This design was run with modified .lib files in place of the original ASAP7 PDK's. Gate delays, capacitances and power were changed (see the excerpt below), so these are not the results of the original ASAP7. The PDK's .lef, .gds and wire RC files are unchanged.

--- config.mk ---
export PLATFORM = asap7
export DESIGN_NAME = pll_lock_sequencer
export DESIGN_NICKNAME = d
export VERILOG_FILES = /design/src/rtl/pll_lock_sequencer.sv
export SDC_FILE = /design/constraint.sdc
export NUM_CORES = 1
export LEC_CHECK = 0
export BC_NLDM_LIB_FILES = /design/modified/asap7sc7p5t_AO_RVT_FF_nldm_211120.lib /design/modified/asap7sc7p5t_INVBUF_RVT_FF_nldm_220122.lib /design/modified/asap7sc7p5t_OA_RVT_FF_nldm_211120.lib /design/modified/asap7sc7p5t_SIMPLE_RVT_FF_nldm_211120.lib /design/modified/asap7sc7p5t_SEQ_RVT_FF_nldm_220123.lib
export BUFFER_PORTS_ARGS = -buffer_cell BUFx2_ASAP7_75t_R
export CAP_MARGIN = 0
export CELL_PAD_IN_SITES_DETAIL_PLACEMENT = 1
export CELL_PAD_IN_SITES_GLOBAL_PLACEMENT = 1
export CORE_UTILIZATION = 35
export CORNER = BC
export CTS_CLUSTER_DIAMETER = 5
export DETAILED_ROUTE_END_ITERATION = 10
export PLACE_DENSITY = 0.7
export SLEW_MARGIN = 20
export SYNTH_ARGS = -nofsm -noshare
export SYNTH_HDL_FRONTEND = slang
export SYNTH_SLANG_ARGS = --single-unit
--- constraint.sdc ---
# times in ps, capacitances in fF
create_clock -name clk -period 390 [get_ports clk]
set_input_delay 78 -clock clk [delete_from_list [all_inputs] [get_ports clk]]
set_output_delay 78 -clock clk [all_outputs]
set_load 3 [all_outputs]
--- src/rtl/pll_lock_sequencer.sv ---
// PLL bring-up sequencer: holds the counter datapath in reset until the PLL lock
// has been stable long enough, then releases reset and enables counting a cycle later.
module pll_lock_sequencer #(
    parameter int STABLE_CYCLES  = 1024,
    parameter int TIMEOUT_CYCLES = 65536,
    parameter int LOSS_CNT_W     = 8
) (
    input  logic                  clk,
    input  logic                  reset,
    input  logic                  pll_locked,
    input  logic                  run_req,
    output logic                  rst_out,
    output logic                  cnt_en,
    output logic [2:0]            state,
    output logic                  timeout,
    output logic [LOSS_CNT_W-1:0] loss_count
);

    localparam int MAX_CYCLES = (STABLE_CYCLES > TIMEOUT_CYCLES) ? STABLE_CYCLES : TIMEOUT_CYCLES;
    localparam int TIMER_W    = (MAX_CYCLES > 2) ? $clog2(MAX_CYCLES) : 1;
    localparam logic [TIMER_W-1:0] STABLE_LAST  = TIMER_W'(STABLE_CYCLES - 1);
    localparam logic [TIMER_W-1:0] TIMEOUT_LAST = TIMER_W'(TIMEOUT_CYCLES - 1);

    typedef enum logic [2:0] {
        ST_IDLE      = 3'd0,
        ST_WAIT_LOCK = 3'd1,
        ST_STABLE    = 3'd2,
        ST_RUN       = 3'd3,
        ST_FAULT     = 3'd4
    } seq_state_t;

    seq_state_t              state_r;
    seq_state_t              next_state_s;
    logic [TIMER_W-1:0]      timer_r;
    logic [TIMER_W-1:0]      timer_next_s;
    logic                    lock_meta_r;
    logic                    lock_sync_r;
    logic                    rst_out_r;
    logic                    rst_out_next_s;
    logic                    cnt_en_r;
    logic                    cnt_en_next_s;
    logic                    timeout_r;
    logic                    timeout_next_s;
    logic [LOSS_CNT_W-1:0]   loss_count_r;
    logic [LOSS_CNT_W-1:0]   loss_next_s;

    // Next-state decode; priority is run_req drop, then lock event, then timer expiry.
    always_comb begin
        next_state_s = state_r;
        case (state_r)
            ST_IDLE: begin
                if (run_req) begin
                    next_state_s = ST_WAIT_LOCK;
                end else begin
                    next_state_s = ST_IDLE;
                end
            end
            ST_WAIT_LOCK: begin
                if (!run_req) begin
                    next_state_s = ST_IDLE;
                end else if (lock_sync_r) begin
                    next_state_s = ST_STABLE;
                end else if (timer_r == TIMEOUT_LAST) begin
                    next_state_s = ST_FAULT;
                end else begin
                    next_state_s = ST_WAIT_LOCK;
                end
            end
            ST_STABLE: begin
                if (!run_req) begin
                    next_state_s = ST_IDLE;
                end else if (!lock_sync_r) begin
                    next_state_s = ST_WAIT_LOCK;
                end else if (timer_r == STABLE_LAST) begin
                    next_state_s = ST_RUN;
                end else begin
                    next_state_s = ST_STABLE;
                end
            end
            ST_RUN: begin
                if (!run_req) begin
                    next_state_s = ST_IDLE;
                end else if (!lock_sync_r) begin
                    next_state_s = ST_WAIT_LOCK;
                end else begin
                    next_state_s = ST_RUN;
                end
            end
            ST_FAULT: begin
                if (!run_req) begin
                    next_state_s = ST_IDLE;
                end else begin
                    next_state_s = ST_FAULT;
                end
            end
            default: begin
                next_state_s = ST_IDLE;
            end
        endcase
    end

    // Timer, output sequencing, fault flag and lock-loss statistic next values.
    always_comb begin
        timer_next_s   = timer_r;
        rst_out_next_s = 1'b1;
        cnt_en_next_s  = 1'b0;
        timeout_next_s = timeout_r;
        loss_next_s    = loss_count_r;

        if (next_state_s != state_r) begin
            timer_next_s = '0;
        end else if ((state_r == ST_WAIT_LOCK) || (state_r == ST_STABLE)) begin
            timer_next_s = timer_r + TIMER_W'(1);
        end else begin
            timer_next_s = timer_r;
        end

        // Reset drops only once RUN is already held; enable follows a cycle after.
        if ((state_r == ST_RUN) && (next_state_s == ST_RUN)) begin
            rst_out_next_s = 1'b0;
            cnt_en_next_s  = ~rst_out_r;
        end else begin
            rst_out_next_s = 1'b1;
            cnt_en_next_s  = 1'b0;
        end

        if ((state_r == ST_WAIT_LOCK) && (next_state_s == ST_FAULT)) begin
            timeout_next_s = 1'b1;
        end else if ((state_r == ST_FAULT) && (next_state_s == ST_IDLE)) begin
            timeout_next_s = 1'b0;
        end else begin
            timeout_next_s = timeout_r;
        end

        if ((state_r == ST_RUN) && (next_state_s == ST_WAIT_LOCK) && (loss_count_r != '1)) begin
            loss_next_s = loss_count_r + LOSS_CNT_W'(1);
        end else begin
            loss_next_s = loss_count_r;
        end
    end

    // State and output registers, including the two-flop lock synchronizer.
    always_ff @(posedge clk) begin
        if (reset) begin
            state_r      <= ST_IDLE;
            timer_r      <= '0;
            lock_meta_r  <= 1'b0;
            lock_sync_r  <= 1'b0;
            rst_out_r    <= 1'b1;
            cnt_en_r     <= 1'b0;
            timeout_r    <= 1'b0;
            loss_count_r <= '0;
        end else begin
            state_r      <= next_state_s;
            timer_r      <= timer_next_s;
            lock_meta_r  <= pll_locked;
            lock_sync_r  <= lock_meta_r;
            rst_out_r    <= rst_out_next_s;
            cnt_en_r     <= cnt_en_next_s;
            timeout_r    <= timeout_next_s;
            loss_count_r <= loss_next_s;
        end
    end

    assign state      = state_r;
    assign rst_out    = rst_out_r;
    assign cnt_en     = cnt_en_r;
    assign timeout    = timeout_r;
    assign loss_count = loss_count_r;

endmodule

--- asap7_excerpts/config.mk ---
# From asap7/config.mk (excerpt)
# The design's config.mk overrides what is set with ?=.
export DONT_USE_CELLS          = *x1p*_ASAP7* *xp*_ASAP7*
export DONT_USE_CELLS          += SDF* ICG*
export PLACE_DENSITY ?= 0.60
export MIN_ROUTING_LAYER       ?= M2
export MIN_CLK_ROUTING_LAYER   ?= M4
export MAX_ROUTING_LAYER       ?= M7
--- asap7_excerpts/tech.lef ---
# From asap7/lef/asap7_tech_1x_201209.lef (excerpt)
LAYER M2
  TYPE ROUTING ;
  DIRECTION HORIZONTAL ;
  WIDTH 0.018 ;
  PITCH 0.045 0.036 ;
END M2
LAYER M3
  TYPE ROUTING ;
  DIRECTION VERTICAL ;
  PITCH 0.036 ;
  WIDTH 0.018 ;
END M3
LAYER M4
  TYPE ROUTING ;
  DIRECTION HORIZONTAL ;
  PITCH 0.048 ;
  WIDTH 0.024 ;
END M4
LAYER M5
  TYPE ROUTING ;
  DIRECTION VERTICAL ;
  PITCH 0.048 ;
  WIDTH 0.024 ;
END M5
LAYER M6
  TYPE ROUTING ;
  DIRECTION HORIZONTAL ;
  PITCH 0.064 ;
  WIDTH 0.032 ;
END M6
LAYER M7
  TYPE ROUTING ;
  DIRECTION VERTICAL ;
  PITCH 0.064 ;
  WIDTH 0.032 ;
  TYPE ROUTING ;
  DIRECTION VERTICAL ;
END M7
# From asap7/lef/asap7sc7p5t_28_R_1x_220121a.lef (excerpt)
SITE asap7sc7p5t
  CLASS CORE ;
  SIZE 0.054 BY 0.270 ;
END asap7sc7p5t
--- asap7_excerpts/setRC.tcl ---
# From asap7/setRC.tcl (excerpt)
# kohm/um and fF/um, for estimates until the routed wires are extracted.
set_layer_rc -layer M2 -resistance 4.62311E-02 -capacitance 1.84542E-01
set_layer_rc -layer M3 -resistance 3.63251E-02 -capacitance 1.53955E-01
set_layer_rc -layer M4 -resistance 2.03083E-02 -capacitance 1.89434E-01
set_layer_rc -layer M5 -resistance 1.93005E-02 -capacitance 1.71593E-01
set_layer_rc -layer M6 -resistance 1.18619E-02 -capacitance 1.76146E-01
set_layer_rc -layer M7 -resistance 1.25311E-02 -capacitance 1.47030E-01
set_wire_rc -signal -resistance 3.23151E-02 -capacitance 1.73323E-01
set_wire_rc -clock -resistance 5.13971E-02 -capacitance 1.44549E-01
--- asap7_excerpts/modified/cells.lib ---
/* Modified .lib (not the original ASAP7 values) */
/* An excerpt, not the whole library; the values are the modified ones that the flow read. It holds,
   for a selection of cell families, the type with the most total area after synthesis of the first
   run. It also covers part of the worst setup path after layout of the first run. Some of that
   path's arcs have their delay table, with only the index points near the path's slews and loads.
   Further tables are examples, with their first few index points only. Units and nominal
   conditions, the same in each file, are given once. Other cells, attributes and tables are
   omitted. */
/* /design/modified/asap7sc7p5t_AO_RVT_FF_nldm_211120.lib (modified) */
library (asap7sc7p5t_AO_RVT_FF_nldm_211120) {
  delay_model : table_lookup;
  capacitive_load_unit (1,ff);
  leakage_power_unit : "1pW";
  time_unit : "1ps";
  voltage_unit : "1V";
  nom_voltage : 0.77;
  lu_table_template (delay_template_7x7_x1) {
    variable_1 : input_net_transition;
    variable_2 : total_output_net_capacitance;
  }
  cell (AO21x1_ASAP7_75t_R) {
    area : 0.08748;
    leakage_power () {
      value : 89.3965;
    }
    pin (Y) {
      direction : output;
      function : "(A1 * A2) + (B)";
      max_capacitance : 46.08;
    }
    pin (A1) {
      direction : input;
      capacitance : 0.620008;
    }
    pin (A2) {
      direction : input;
      capacitance : 0.634173;
    }
    pin (B) {
      direction : input;
      capacitance : 0.634463;
    }
  }
  cell (AO31x2_ASAP7_75t_R) {
    area : 0.23328;
    pin (Y) {
      direction : output;
      function : "(A1 * A2 * A3) + (B)";
      max_capacitance : 92.16;
      timing () {
        related_pin : "A1";
        timing_sense : positive_unate;
        timing_type : combinational;
        cell_rise (delay_template_7x7_x1) {
          index_1 ("5, 10, 20");
          index_2 ("1.44, 2.88");
          values ( \
            "12.5989, 14.6922", \
            "13.7443, 15.8381", \
            "15.7791, 17.8746" \
          );
        }
      }
    }
    pin (A1) {
      direction : input;
      capacitance : 1.23661;
    }
    pin (A2) {
      direction : input;
      capacitance : 1.15767;
    }
    pin (A3) {
      direction : input;
      capacitance : 1.1476;
    }
    pin (B) {
      direction : input;
      capacitance : 0.995971;
    }
  }
}
/* /design/modified/asap7sc7p5t_INVBUF_RVT_FF_nldm_220122.lib (modified) */
library (asap7sc7p5t_INVBUF_RVT_FF_nldm_211120) {
  lu_table_template (delay_template_7x7_x1) {
    variable_1 : input_net_transition;
    variable_2 : total_output_net_capacitance;
  }
  cell (BUFx2_ASAP7_75t_R) {
    area : 0.0729;
    pin (Y) {
      direction : output;
      function : "A";
      max_capacitance : 92.16;
      timing () {
        related_pin : "A";
        timing_sense : positive_unate;
        timing_type : combinational;
        cell_fall (delay_template_7x7_x1) {
          index_1 ("5, 10, 20");
          index_2 ("2.88, 5.76");
          values ( \
            "13.2647, 16.5078", \
            "14.6583, 17.8766", \
            "17.3225, 20.5431" \
          );
        }
      }
    }
    pin (A) {
      direction : input;
      capacitance : 0.611665;
    }
  }
  cell (BUFx6f_ASAP7_75t_R) {
    area : 0.1458;
    leakage_power () {
      value : 307.897;
    }
    pin (Y) {
      direction : output;
      function : "A";
      max_capacitance : 184.32;
    }
    pin (A) {
      direction : input;
      capacitance : 1.41315;
    }
  }
  cell (INVx1_ASAP7_75t_R) {
    area : 0.04374;
    leakage_power () {
      value : 50.2289;
    }
    pin (Y) {
      direction : output;
      function : "!A";
      max_capacitance : 46.08;
      timing () {
        related_pin : "A";
        timing_sense : negative_unate;
        timing_type : combinational;
        cell_rise (delay_template_7x7_x1) {
          index_1 ("5, 10");
          index_2 ("0.72, 1.44, 2.88");
          values ( \
            "3.75808, 5.18704, 7.98518", \
            "4.82754, 6.40386, 9.18939" \
          );
        }
      }
    }
    pin (A) {
      direction : input;
      capacitance : 0.55381;
    }
  }
}
/* /design/modified/asap7sc7p5t_OA_RVT_FF_nldm_211120.lib (modified) */
library (asap7sc7p5t_OA_RVT_FF_nldm_211120) {
  lu_table_template (delay_template_7x7_x1) {
    variable_1 : input_net_transition;
    variable_2 : total_output_net_capacitance;
  }
  cell (OAI21x1_ASAP7_75t_R) {
    area : 0.11664;
    leakage_power () {
      value : 101.648;
    }
    pin (Y) {
      direction : output;
      function : "(!A1 * !A2) + (!B)";
      max_capacitance : 46.08;
      timing () {
        related_pin : "A1";
        timing_sense : negative_unate;
        timing_type : combinational;
        cell_rise (delay_template_7x7_x1) {
          index_1 ("5, 10");
          index_2 ("0.72, 1.44, 2.88");
          values ( \
            "5.56559, 6.96423, 9.67031", \
            "6.66455, 8.04124, 10.7556" \
          );
        }
      }
    }
    pin (A1) {
      direction : input;
      capacitance : 0.966584;
    }
    pin (A2) {
      direction : input;
      capacitance : 0.841558;
    }
    pin (B) {
      direction : input;
      capacitance : 1.07553;
    }
  }
}
/* /design/modified/asap7sc7p5t_SIMPLE_RVT_FF_nldm_211120.lib (modified) */
library (asap7sc7p5t_SIMPLE_RVT_FF_nldm_250407) {
  lu_table_template (delay_template_7x7) {
    variable_1 : input_net_transition;
    variable_2 : total_output_net_capacitance;
  }
  power_lut_template (power_template_7x7) {
    variable_1 : input_transition_time;
    variable_2 : total_output_net_capacitance;
  }
  cell (AND3x1_ASAP7_75t_R) {
    area : 0.08748;
    cell_leakage_power : 67.7064;
    leakage_power () {
      value : 67.7064;
    }
    pin (Y) {
      direction : output;
      function : "(A * B * C)";
      max_capacitance : 46.08;
      timing () {
        related_pin : "A";
        timing_sense : positive_unate;
        timing_type : combinational;
        cell_rise (delay_template_7x7) {
          index_1 ("5, 10, 20");
          index_2 ("0.72, 1.44");
          values ( \
            "13.4689, 15.6579", \
            "14.5427, 16.7195", \
            "16.6711, 18.8594" \
          );
        }
      }
    }
    pin (A) {
      direction : input;
      capacitance : 0.640256;
    }
    pin (B) {
      direction : input;
      capacitance : 0.600198;
    }
    pin (C) {
      direction : input;
      capacitance : 0.632509;
    }
  }
  cell (NAND2x1_ASAP7_75t_R) {
    area : 0.08748;
    cell_leakage_power : 56.2276;
    leakage_power () {
      value : 56.2276;
    }
    pin (Y) {
      direction : output;
      function : "(!A) + (!B)";
      max_capacitance : 46.08;
      timing () {
        related_pin : "B";
        timing_sense : negative_unate;
        timing_type : combinational;
        cell_rise (delay_template_7x7) {
          index_1 ("5, 10, 20");
          index_2 ("1.44, 2.88");
          values ( \
            "8.14585, 12.0317", \
            "9.71806, 13.6124", \
            "12.5832, 16.9195" \
          );
        }
      }
    }
    pin (A) {
      direction : input;
      capacitance : 1.1653;
    }
    pin (B) {
      direction : input;
      capacitance : 1.16699;
    }
  }
  cell (NOR2x1_ASAP7_75t_R) {
    area : 0.08748;
    cell_leakage_power : 44.038;
    leakage_power () {
      value : 44.038;
    }
    pin (Y) {
      direction : output;
      function : "(!A * !B)";
      max_capacitance : 46.08;
      timing () {
        related_pin : "A";
        timing_sense : negative_unate;
        timing_type : combinational;
        cell_fall (delay_template_7x7) {
          index_1 ("80, 160");
          index_2 ("0.72, 1.44");
          values ( \
            "18.7844, 22.8008", \
            "24.7911, 29.9807" \
          );
        }
      }
      internal_power () {
        related_pin : "B";
        rise_power (power_template_7x7) {
          index_1 ("5, 10, 20");
          index_2 ("0.72, 1.44");
          values ( \
            "0.54781, 0.56047", \
            "0.533735, 0.544234", \
            "0.531248, 0.536575" \
          );
        }
      }
    }
    pin (A) {
      direction : input;
      capacitance : 1.1766;
    }
    pin (B) {
      direction : input;
      capacitance : 1.19253;
    }
  }
  cell (OR3x1_ASAP7_75t_R) {
    area : 0.08748;
    cell_leakage_power : 106.298;
    leakage_power () {
      value : 106.298;
    }
    pin (Y) {
      direction : output;
      function : "(A) + (B) + (C)";
      max_capacitance : 46.08;
      timing () {
        related_pin : "A";
        timing_sense : positive_unate;
        timing_type : combinational;
        cell_rise (delay_template_7x7) {
          index_1 ("5, 10, 20");
          index_2 ("0.72, 1.44");
          values ( \
            "5.89146, 7.119", \
            "6.7214, 7.95049", \
            "7.85502, 9.10181" \
          );
        }
      }
    }
    pin (A) {
      direction : input;
      capacitance : 0.705991;
    }
    pin (B) {
      direction : input;
      capacitance : 0.662242;
    }
    pin (C) {
      direction : input;
      capacitance : 0.697969;
    }
  }
  cell (XNOR2x2_ASAP7_75t_R) {
    area : 0.16038;
    cell_leakage_power : 240.809;
    leakage_power () {
      value : 240.809;
    }
    pin (Y) {
      direction : output;
      function : "(A * B) + (!A * !B)";
      max_capacitance : 92.16;
      timing () {
        related_pin : "A";
        timing_sense : non_unate;
        timing_type : combinational;
        cell_rise (delay_template_7x7) {
          index_1 ("5, 10");
          index_2 ("1.44, 2.88, 5.76");
          values ( \
            "14.5147, 16.1019, 18.9514", \
            "15.3235, 16.9144, 19.7611" \
          );
        }
      }
      internal_power () {
        related_pin : "B";
        rise_power (power_template_7x7) {
          index_1 ("5, 10, 20");
          index_2 ("1.44, 2.88, 5.76");
          values ( \
            "1.16595, 1.18435, 1.19996", \
            "1.15481, 1.17211, 1.18868", \
            "1.14806, 1.1657, 1.18243" \
          );
        }
      }
    }
    pin (A) {
      direction : input;
      capacitance : 0.919904;
    }
    pin (B) {
      direction : input;
      capacitance : 0.862189;
    }
  }
}
/* /design/modified/asap7sc7p5t_SEQ_RVT_FF_nldm_220123.lib (modified) */
library (asap7sc7p5t_SEQ_RVT_FF_nldm_220123) {
  lu_table_template (delay_template_7x7) {
    variable_1 : input_net_transition;
    variable_2 : total_output_net_capacitance;
  }
  power_lut_template (passive_power_template_7x1) {
    variable_1 : input_transition_time;
  }
  cell (DFFHQNx1_ASAP7_75t_R) {
    area : 0.2916;
    leakage_power () {
      value : 159.74;
    }
    pin (QN) {
      direction : output;
      function : "IQN";
      max_capacitance : 46.08;
      timing () {
        related_pin : "CLK";
        timing_sense : non_unate;
        timing_type : rising_edge;
        cell_rise (delay_template_7x7) {
          index_1 ("5, 10");
          index_2 ("0.72, 1.44, 2.88");
          values ( \
            "21.6031, 23.7352, 27.2211", \
            "22.6098, 24.7164, 28.2062" \
          );
        }
      }
    }
    pin (CLK) {
      direction : input;
      capacitance : 0.53767;
      internal_power () {
        when : "(!D * !QN)";
        fall_power (passive_power_template_7x1) {
          index_1 ("5, 10");
          values ( \
            "0.540154, 0.535794" \
          );
        }
      }
    }
    pin (D) {
      direction : input;
      capacitance : 0.639991;
    }
    ff (IQN,IQNN) {
      clocked_on : "CLK";
      next_state : "!D";
    }
  }
}
(results with the modified .lib)
* Use of the excerpt's cells after synthesis of the first run
** Instances and area
- DFFHQNx1 :: number 32, area of all instances 9.331 um^2
- NOR2x1 :: number 24, area of all instances 2.100 um^2
- XNOR2x2 :: number 12, area of all instances 1.925 um^2
- AND3x1 :: number 11, area of all instances 0.962 um^2
- AO21x1 :: number 11, area of all instances 0.962 um^2
- NAND2x1 :: number 10, area of all instances 0.875 um^2
- OR3x1 :: number 10, area of all instances 0.875 um^2
- INVx1 :: number 17, area of all instances 0.744 um^2
- OAI21x1 :: number 3, area of all instances 0.350 um^2
- BUFx6f :: number 2, area of all instances 0.292 um^2
- AO31x2 :: number 1, area of all instances 0.233 um^2
- BUFx2 :: number 1, area of all instances 0.073 um^2
- other types (17) :: number 47, area of all instances 5.220 um^2
- total :: number 181, area of all instances 23.940 um^2

* Cell delays on the worst setup path of the routed design of the first run
With extracted wires. A load is pins plus wire; the timer also models wire resistance, so a delay can differ from the table's value at that load.
** Start of the path
- Path kind :: input to register
- Input arrival :: 78.0 ps
** Arcs
- BUFx2 :: timing arc A to Y, edges fall to fall, input wire delay 0.0 ps, input transition 0.1 ps, output load 3.92 fF, arc delay 12.9 ps
- NAND2x1 :: timing arc B to Y, edges fall to rise, input wire delay 0.4 ps, input transition 11.6 ps, output load 2.29 fF, arc delay 12.5 ps
- AO21x1 :: timing arc B to Y, edges rise to rise, input wire delay 0.2 ps, input transition 21.0 ps, output load 1.99 fF, arc delay 14.5 ps
- AO21x1 :: timing arc B to Y, edges rise to rise, input wire delay 0.1 ps, input transition 13.0 ps, output load 1.48 fF, arc delay 12.0 ps
- AO31x2 :: timing arc A1 to Y, edges rise to rise, input wire delay 0.2 ps, input transition 10.5 ps, output load 0.67 fF, arc delay 12.7 ps
- AO21x1 :: timing arc A1 to Y, edges rise to rise, input wire delay 0.0 ps, input transition 7.0 ps, output load 20.27 fF, arc delay 51.0 ps
- NOR2x1 :: timing arc A to Y, edges rise to fall, input wire delay 5.3 ps, input transition 107.8 ps, output load 0.88 fF, arc delay 21.8 ps
** At the end point
- Arrival :: 221.7 ps
- Data required time :: 416.8 ps
- Slack :: 195.1 ps

(results with the modified .lib)
==> results.cfg, run 1 <==
[outcome]
status = finished, final reports clean

[yosys]
async_reset_ff_share_pct = 0
seq_area_frac_synth_pct = 39.0
ys.flop_type = DFFHQNx1
syn_area_per_cell_um2 = 0.132
synth_fp_nets = 185
ys_types = 29
syn_inst = 181
synth_seq_cells = 32
ys_warn_count = 1
syn_area_um2 = 23.9

[routing]
postRouteAntennaNets = 0
wl_um = 382
first_pass_iters = 3
vias = 1522
wl_per_cell_um = 1.47
drc = 0
via_per_inst = 5.88
drt_iter0_drc = 15

[timing]
fmax_mhz = 5130
fin_crit_sh_pct = 50.0
tns_ps = 0
layout_setup_ws_ps = 195
relSlewSlack_pct = 66.3
hold_violations = 0
slew_violations = 0
clock_skew_ps = 3.02
setup_viol = 0
rsz0062_at_grt = false
min_period_ps = 195
worst_pin_slew_ps = 108

[clocking]
htree_levels = 2
cts_made_buffers = 5
cts_tree = built
holdBufCountCts = 0
ctsResizeCount = 0
worstSkewPairLatency_ps = 32
clock_path_buffers = 2
post-cts-setup-buffers = 0
cts_root_buffer = BUFx2
path_clk_slew_ps = 18
cts_sinks = 32

[setup_path]
cp_common_cell = AO21x1
max_stage_delay_ps = 51
rrSetupSlack_ps = 202
worst-setup-path-type = in2reg
path_delay_family = compound AO/OA/AOI/OAI gates
critPathCaptureType = flip-flop
cp_max_fo = 16
crit_required_ps = 417
cp_slowest_cell = AO21x1
worstPathArrival_ps = 222
cp-start-kind = input pin
crit_buf_inv = 1
path_cells = BUFx2 -> NAND2x1 -> AO21x1 -> AO21x1 -> AO31x2 -> AO21x1 -> NOR2x1

[pwr]
p_leak_nw = 18.7
seq_power_share_pct = 55.2
switching_share_pct = 32.3
powerDensity_nw_per_um2 = 6370
intPower_mw = 0.115
p_sw_mw = 0.0547
ir_drop_v = 0.00160
power_frac_comb_pct = 9.5
pwr-share-clk_pct = 35.3

[floorplanning]
start_util_pct = 36.0
die-area_um2 = 105
dieWidth_um = 10.3
die_h_um = 10.3
io_pins = 18
floorplan.rows = 30
coreArea_um2 = 66.5

[finish]
nets = 203
mostFrequentLayoutCell = DFFHQNx1
area_growth_pct = 11.0
drive_above_1_share_pct = 27.1
mostFrequentLayoutCells = 32 x DFFHQNx1, 24 x NOR2x1, 22 x BUFx2
diodes = 0

[place]
place_ws_ps = 162
place.detailed.hpwl_um = 286
numPortBuffers = 17
gp_congestion = 0.520

[global_routing]
grt_pass1_wl_um = 650
grt_pass1_vias = 1518
grt_util_all_layers_pct = 4.64
gr-total-overflow = 0
grt_max_degree = 17

[min_path]
hold_class = reg2reg

[job]
maxCapViolCount = 0
sequential cells by signal, summed over array words and instances (netlist names):
name / flops
timer_r: 16
loss_count: 8
state: 3
cnt_en: 1
lock_meta_r: 1
lock_sync_r: 1
rst_out: 1
timeout: 1
kinds of logic after synthesis:
group / after synthesis / synth area share [%]
DFF: 32 / 39.0
buffers and inverters: 25 / 7.06
xor gates and xnor gates: 14 / 9.38
AOI/OAI and AO/OA: 24 / 11.0
and+or+nand+nor: 86 / 33.6
cell usage after synthesis, types with 6 or more instances:
library cell,n,share of area (%)
OR4x1,6,2.6
OR3x1,10,3.7
NOR2x1,24,8.8
DFFHQNx1,32,39
OR2x2,7,2.6
AO21x1,11,4.0
AND4x1,6,2.6
AND3x1,11,4.0
XNOR2x2,12,8.0
INVx1,17,3.1
NAND2x1,10,3.7
power groups by stage:
stage	clock network [mW]	registers [mW]	logic [mW]
floorplan	0	0.0960	0.0187
global placement	0	0.0970	0.0161
detailed placement	0	0.0970	0.0161
CTS	0.0614	0.0934	0.0162
global route	0.0650	0.0934	0.0169
finish	0.0599	0.0935	0.0161
through the flow:
stage               instances  hold WS (ps)  cell area, µm²  utilization [%]  power (mW)
finish                    259          23.9            26.6             40.0       0.169
global route              259          24.6            26.6             40.0       0.175
CTS                       259          24.1            26.6             40.0       0.171
detailed placement        252          24.0            26.1             39.3       0.113
global placement          252          23.7            26.1             39.3       0.113
floorplan                 181          23.5            23.9                -       0.115
final timing paths:
| check | from | end | depth (start not counted) |
|---|---|---|---|
| max | run_req | timer_r[9] | 7 |
| min | lock_meta_r | lock_sync_r | 1 |
| max reg2reg | state[1] | timer_r[9] | 6 |
| min reg2reg | lock_meta_r | lock_sync_r | 1 |
layout make-up:
class | count | area [µm²]
clock inverter | 2 | 0.117
clock buffer | 5 | 0.365
sequential | 32 | 9.33
multi-input combinational | 124 | 12.9
inverter | 19 | 0.860
timing repair buffer | 17 | 1.24
tap | 60 | 1.75
fill | 427 | 39.9
layer usage:
layer	global-route usage, %	vias to the layer above	wire [µm]
M7	0	-	0
M1	-	646	-
M6	0	0	0
M5	2.18	0	14
M4	1.61	15	15
M3	9.05	39	186
M2	9.83	822	165
Note: power is estimated with default switching activity, not from simulation.
==> run 2: changes to the inputs <==
==> constraint.sdc (replaced) <==
# times in ps, capacitances in fF
create_clock -name clk -period 190 [get_ports clk]
set_input_delay 38 -clock clk [delete_from_list [all_inputs] [get_ports clk]]
set_output_delay 38 -clock clk [all_outputs]
set_load 3 [all_outputs]
(results with the modified .lib)
==> run 2 against run 1 <==
Against the previous run:
- sequential share of layout area shrank 0.42 points
- utilization grew 0.48 points
- worst hold slack got worse by 8.0 ps
- routed wire length is 1.3% lower
- via count barely moved
- first-iteration DRC count increased by 110%
- combinational power up 120%
- largest power group unchanged
==> results.cfg, run 2 (synthesized netlist as in run 1, its figures left out) <==
[routing]
drc = 0
via_per_inst = 5.81
vias = 1521
first_pass_iters = 2
wl_per_cell_um = 1.44
postRouteAntennaNets = 0
drt_iter0_drc = 32
wl_um = 377

[place]
numPortBuffers = 17
dp_cells = 254
placed_area_um2 = 26.3
place.detailed.hpwl_um = 289
gp_congestion = 0.512

[floorplanning]
die-area_um2 = 105
floorplan.rows = 30
coreArea_um2 = 66.5
dieWidth_um = 10.3
start_util_pct = 36.0
io_pins = 18
die_h_um = 10.3

[job]
maxCapViolCount = 0

[setup_path]
crit_required_ps = 217
cp_max_fo = 15
critPathCaptureType = flip-flop
worst-setup-path-type = reg2reg
max_stage_delay_ps = 31
cp_slowest_cell = DFFHQNx1
cp-start-kind = flip-flop
worstPathArrival_ps = 182
path_cells = OR4x1 -> OR3x1 -> OA21x2 -> OR3x2 -> NAND3x1 -> AND3x1

[clocking]
path_clk_slew_ps = 21
cts_tree = built
clock_path_buffers = 2
worstSkewPairLatency_ps = 32
ctsResizeCount = 0
holdBufCountCts = 0
post-cts-setup-buffers = 0
cts_made_buffers = 5
htree_levels = 2
cts_root_buffer = BUFx2
cts_sinks = 32

[min_path]
hold_class = in2reg

[finish]
final_cell_area_um2 = 26.9
top_register = timer_r
nets = 205
largest_reg_flops = 16
drive_above_1_share_pct = 28.7
mostFrequentLayoutCell = DFFHQNx1
final_cells = 262
final_core_util_pct = 40.5
mostFrequentLayoutCells = 32 x DFFHQNx1, 24 x NOR2x1, 22 x BUFx2
nFillCells = 422
diodes = 0
area_growth_pct = 12.4

[outcome]
status = finished, final reports clean

[timing]
fmax_mhz = 6470
worst_pin_slew_ps = 41.7
tns_ps = 0
fin_crit_sh_pct = 81.4
min_period_ps = 155
setup_viol = 0
hold_violations = 0
slew_violations = 0
clock_skew_ps = 2.88
rsz0062_at_grt = false
relSlewSlack_pct = 87.0

[pwr]
powerDensity_nw_per_um2 = 13300
ir_drop_v = 0.00322
p_leak_nw = 19.1

[global_routing]
grt_pass1_vias = 1473
grt_util_all_layers_pct = 4.62
grt_max_degree = 17
grt_pass1_wl_um = 638
gr-total-overflow = 0
[run 2: final timing paths]
check	start	to	slack (ps)	depth (start not counted)
worst min-delay path	pll_locked	lock_meta_r	16	2
worst min register to register	lock_meta_r	lock_sync_r	25	1
worst max-delay path	timer_r[4]	loss_count[6]	35	6
worst max register to register	timer_r[4]	loss_count[6]	35	6
[run 2: layout make-up]
class | count | area [µm²] | share of cell area, %
well taps | 60 | 1.75 | 6.50
flip-flops and latches | 32 | 9.33 | 34.7
inverters | 19 | 0.860 | 3.20
repair buffers | 19 | 1.47 | 5.47
multi-input cells | 124 | 12.9 | 48.0
clock buffers | 5 | 0.365 | 1.36
clock inverters | 3 | 0.204 | 0.759
[run 2: worst max-delay path, delay by kind of cell, from the launching register on]
kind | cells | cell delay, ps
and+or+nand+nor | 5 | 100
DFF | 1 | 31
AOI/OAI and AO/OA | 1 | 13
[run 2: where the power goes]
group          leakage, nW  switching [mW]  internal [mW]
clock network        0.458          0.0923         0.0381
registers             5.54         0.00347          0.188
logic                 13.1          0.0221         0.0135
total                 19.1           0.118          0.240
[run 2: per-layer routing]
layer / global-route usage (%) / up-vias / routed length (µm)
M5: 2.18 / 0 / 15
M4: 1.46 / 16 / 16
M6: 0 / 0 / 0
M1: - / 651 / -
M2: 9.71 / 815 / 160
M7: 0 / - / 0
M3: 9.17 / 39 / 184
[run 2: stage by stage]
stage / total power, mW / hold slack, ps / setup slack [ps]
2_1_floorplan: 0.236 / 23.5 / 39.0
3_3_place_gp: 0.235 / 24.0 / 23.8
3_5_place_dp: 0.235 / 24.1 / 22.4
4_1_cts: 0.362 / 15.2 / 36.8
5_1_grt: 0.371 / 14.0 / 30.4
6_report: 0.358 / 15.9 / 35.4
==> run 3: changes to the inputs <==
--- a/config.mk
+++ b/config.mk
@@ -5,6 +5,7 @@
 export SDC_FILE = /design/constraint.sdc
 export NUM_CORES = 1
 export LEC_CHECK = 0
+export ABC_AREA = 1
 export BC_NLDM_LIB_FILES = /design/modified/asap7sc7p5t_AO_RVT_FF_nldm_211120.lib /design/modified/asap7sc7p5t_INVBUF_RVT_FF_nldm_220122.lib /design/modified/asap7sc7p5t_OA_RVT_FF_nldm_211120.lib /design/modified/asap7sc7p5t_SIMPLE_RVT_FF_nldm_211120.lib /design/modified/asap7sc7p5t_SEQ_RVT_FF_nldm_220123.lib
 export BUFFER_PORTS_ARGS = -buffer_cell BUFx2_ASAP7_75t_R
 export CAP_MARGIN = 0
==> constraint.sdc (replaced) <==
# times in ps, capacitances in fF
create_clock -name clk -period 150 [get_ports clk]
set_input_delay 30 -clock clk [delete_from_list [all_inputs] [get_ports clk]]
set_output_delay 30 -clock clk [all_outputs]
set_load 3 [all_outputs]
(results with the modified .lib)
==> run 3 against run 2 <==
Against the previous run:
- clock skew up 0.32 ps
- via count up 29%
- utilization up 2.1 points
- routed wire length up 32%
- largest cell class unchanged
- worst hold slack worse by 8.1 ps
- area after synthesis up 18%
- clock-buffer cell count unchanged
- largest power group unchanged
==> results.cfg, run 3 <==
[clocking]
ctsResizeCount = 0
holdBufCountCts = 0
cts_sinks = 32
worstSkewPairLatency_ps = 33
htree_levels = 2
cts_made_buffers = 5
cts_tree = built
cts_root_buffer = BUFx2
post-cts-setup-buffers = 0
path_clk_slew_ps = 21
clock_path_buffers = 2

[yosys]
ys_top_cells_by_count = 32 x DFFHQNx1, 30 x INVx1, 22 x OR2x2
synthAdderAreaFrac_pct = 0
synth_comb_area_leader = simple AND/OR/NAND/NOR gates
ys_types = 25
yosysTopAreaCellShare_pct = 32.9
syn_area_per_cell_um2 = 0.120
synth_fp_nets = 240
syn_inst = 236
async_reset_ff_share_pct = 0
synth_simple_gate_area_share_pct = 29.6
seq_area_frac_synth_pct = 32.9
synth_compound_area_share_pct = 17.6
synth_seq_cells = 32
ys.flop_type = DFFHQNx1
ys_warn_count = 1
yosysMostFrequentCell = DFFHQNx1
synth_area_leaders = DFFHQNx1 33%, OAI21x1 7.4%, OR2x2 6.8%
synthXorXnorAreaFrac_pct = 7.93
syn_area_um2 = 28.3
yosys.area.top_type = DFFHQNx1

[pwr]
p_sw_mw = 0.170
switching_share_pct = 34.8
intPower_mw = 0.317
power_frac_comb_pct = 15.2
total_power_mw = 0.486
ir_drop_v = 0.00376
powerDensity_nw_per_um2 = 14300
p_leak_nw = 28.5
pwr-share-clk_pct = 35.2
seq_power_share_pct = 49.6

[setup_path]
rrSetupSlack_ps = 8
crit_required_ps = 177
cp_max_fo = 8
worst-setup-path-type = reg2reg
r2r_start = state[2]
cp-start-kind = flip-flop
reg2reg_to = timer_r[6]
reg2reg_depth = 9
critPathCaptureType = flip-flop
worstPathArrival_ps = 170

[finish]
largest_reg_flops = 16
final_cell_area_um2 = 34.0
area_growth_pct = 19.9
nFillCells = 535
top_register = timer_r
nets = 287
seq_area_um2 = 9.33
mostFrequentLayoutCells = 32 x DFFHQNx1, 31 x INVx1, 26 x BUFx3
drive_above_1_share_pct = 42.3
mostFrequentLayoutCell = DFFHQNx1
multi_input_area_um2 = 15.6
diodes = 0

[timing]
clock_skew_ps = 3.20
fmax_mhz = 7020
fin_crit_sh_pct = 95.0
min_period_ps = 142
tns_ps = 0
slew_violations = 0
hold_violations = 0
setup_viol = 0
worst_pin_slew_ps = 33.1
rsz0062_at_grt = false
relSlewSlack_pct = 89.7

[routing]
drt_iter0_drc = 23
wl_um = 499
via_per_inst = 5.60
wl_per_cell_um = 1.43
first_pass_iters = 4
drc = 0
vias = 1959
postRouteAntennaNets = 0

[floorplanning]
io_pins = 18
die-area_um2 = 121
die_h_um = 11.0
dieWidth_um = 11.0
floorplan.rows = 33
coreArea_um2 = 79.9
start_util_pct = 35.5

[global_routing]
grt_util_all_layers_pct = 5.51
grt_max_degree = 16
grt_pass1_vias = 2090
gr-total-overflow = 0
grt_pass1_wl_um = 882

[min_path]
worstHoldStart = pll_locked
worst_hold_path.endpoint = lock_meta_r
worstHoldPathCells = 2
hold_class = in2reg

[place]
place.detailed.hpwl_um = 400
placed_area_um2 = 33.4
gp_congestion = 0.509
numPortBuffers = 17

[job]
maxCapViolCount = 0

[outcome]
status = finished, final reports clean
## run 3: changes by cell type in the layout (fill, tap and decap cells not counted), moves of 6 or more
cell | before | now
OR3x1 | 10 | 19
XNOR2x2 | 12 | 4
BUFx3 | 1 | 26
NOR2x1 | 24 | 9
INVx2 | 3 | 17
OR4x1 | 6 | 18
AND3x1 | 11 | 1
OR2x2 | 7 | 22
XOR2x2 | 2 | 10
INVx1 | 17 | 31
AND4x1 | 6 | 0
OAI21x1 | 3 | 18
AOI21x1 | 3 | 13
## run 3: how the worst max path moves through the flow
stage	start	endpoint	slack (ps)	cells after the start
after floorplan	state[1]	timer_r[13]	4	11
after global placement	run_req	timer_r[10]	1	12
after detailed placement	run_req	loss_count[4]	0.01	11
after CTS	state[2]	timer_r[6]	8	9
after global routing	state[2]	timer_r[6]	2	9
final	state[2]	timer_r[6]	8	9
## run 3: routing by layer
metal	GRT usage, %	vias to the layer above	wire, µm
M7	0	-	0
M6	0	0	0
M5	1.41	0	11
M4	1.98	14	23
M3	11.5	47	250
M2	11.8	1047	214
M1	-	851	-
## run 3: kinds of logic (layout without fill, tap and decap cells)
group,after synthesis,in the layout
AOI/OAI and AO/OA,44,44
and+or+nand+nor,89,89
DFF,32,32
xor gates and xnor gates,14,14
buffers and inverters,57,105
## run 3: final cells by class
type / count / share of cell area [%]
repair buffers: 46 / 11.6
well taps: 66 / 5.67
clock inverters: 3 / 0.601
flip-flops and latches: 32 / 27.5
clock buffers: 5 / 1.07
multi-input cells: 147 / 45.9
inverters: 51 / 7.64
## run 3: power groups by stage
stage	logic [mW]	clock network, mW	registers [mW]
CTS	0.0748	0.175	0.241
detailed placement	0.0747	0	0.251
floorplan	0.0566	0	0.250
global route	0.0778	0.185	0.241
finish	0.0739	0.171	0.241
global placement	0.0746	0	0.251
## run 3: through the flow
stage,hold WS (ps),utilization [%],instances,setup slack (ps)
floorplan,23.6,-,236,3.75
global placement,24.0,41.8,342,1.29
detailed placement,24.3,41.8,342,0.0124
CTS,6.98,42.5,350,7.53
global route,5.25,42.5,350,2.26
finish,7.77,42.5,350,7.55
## run 3: worst max-delay path, stage by stage, from the launching register on
cell and delay [ps]:
DFFHQNx1 32, INVx3 7, OR3x2 17, BUFx3 16, NAND2x2 10, INVx3 8, OR4x1 17, XNOR2x2 13
OR3x1 12, INVx2 3
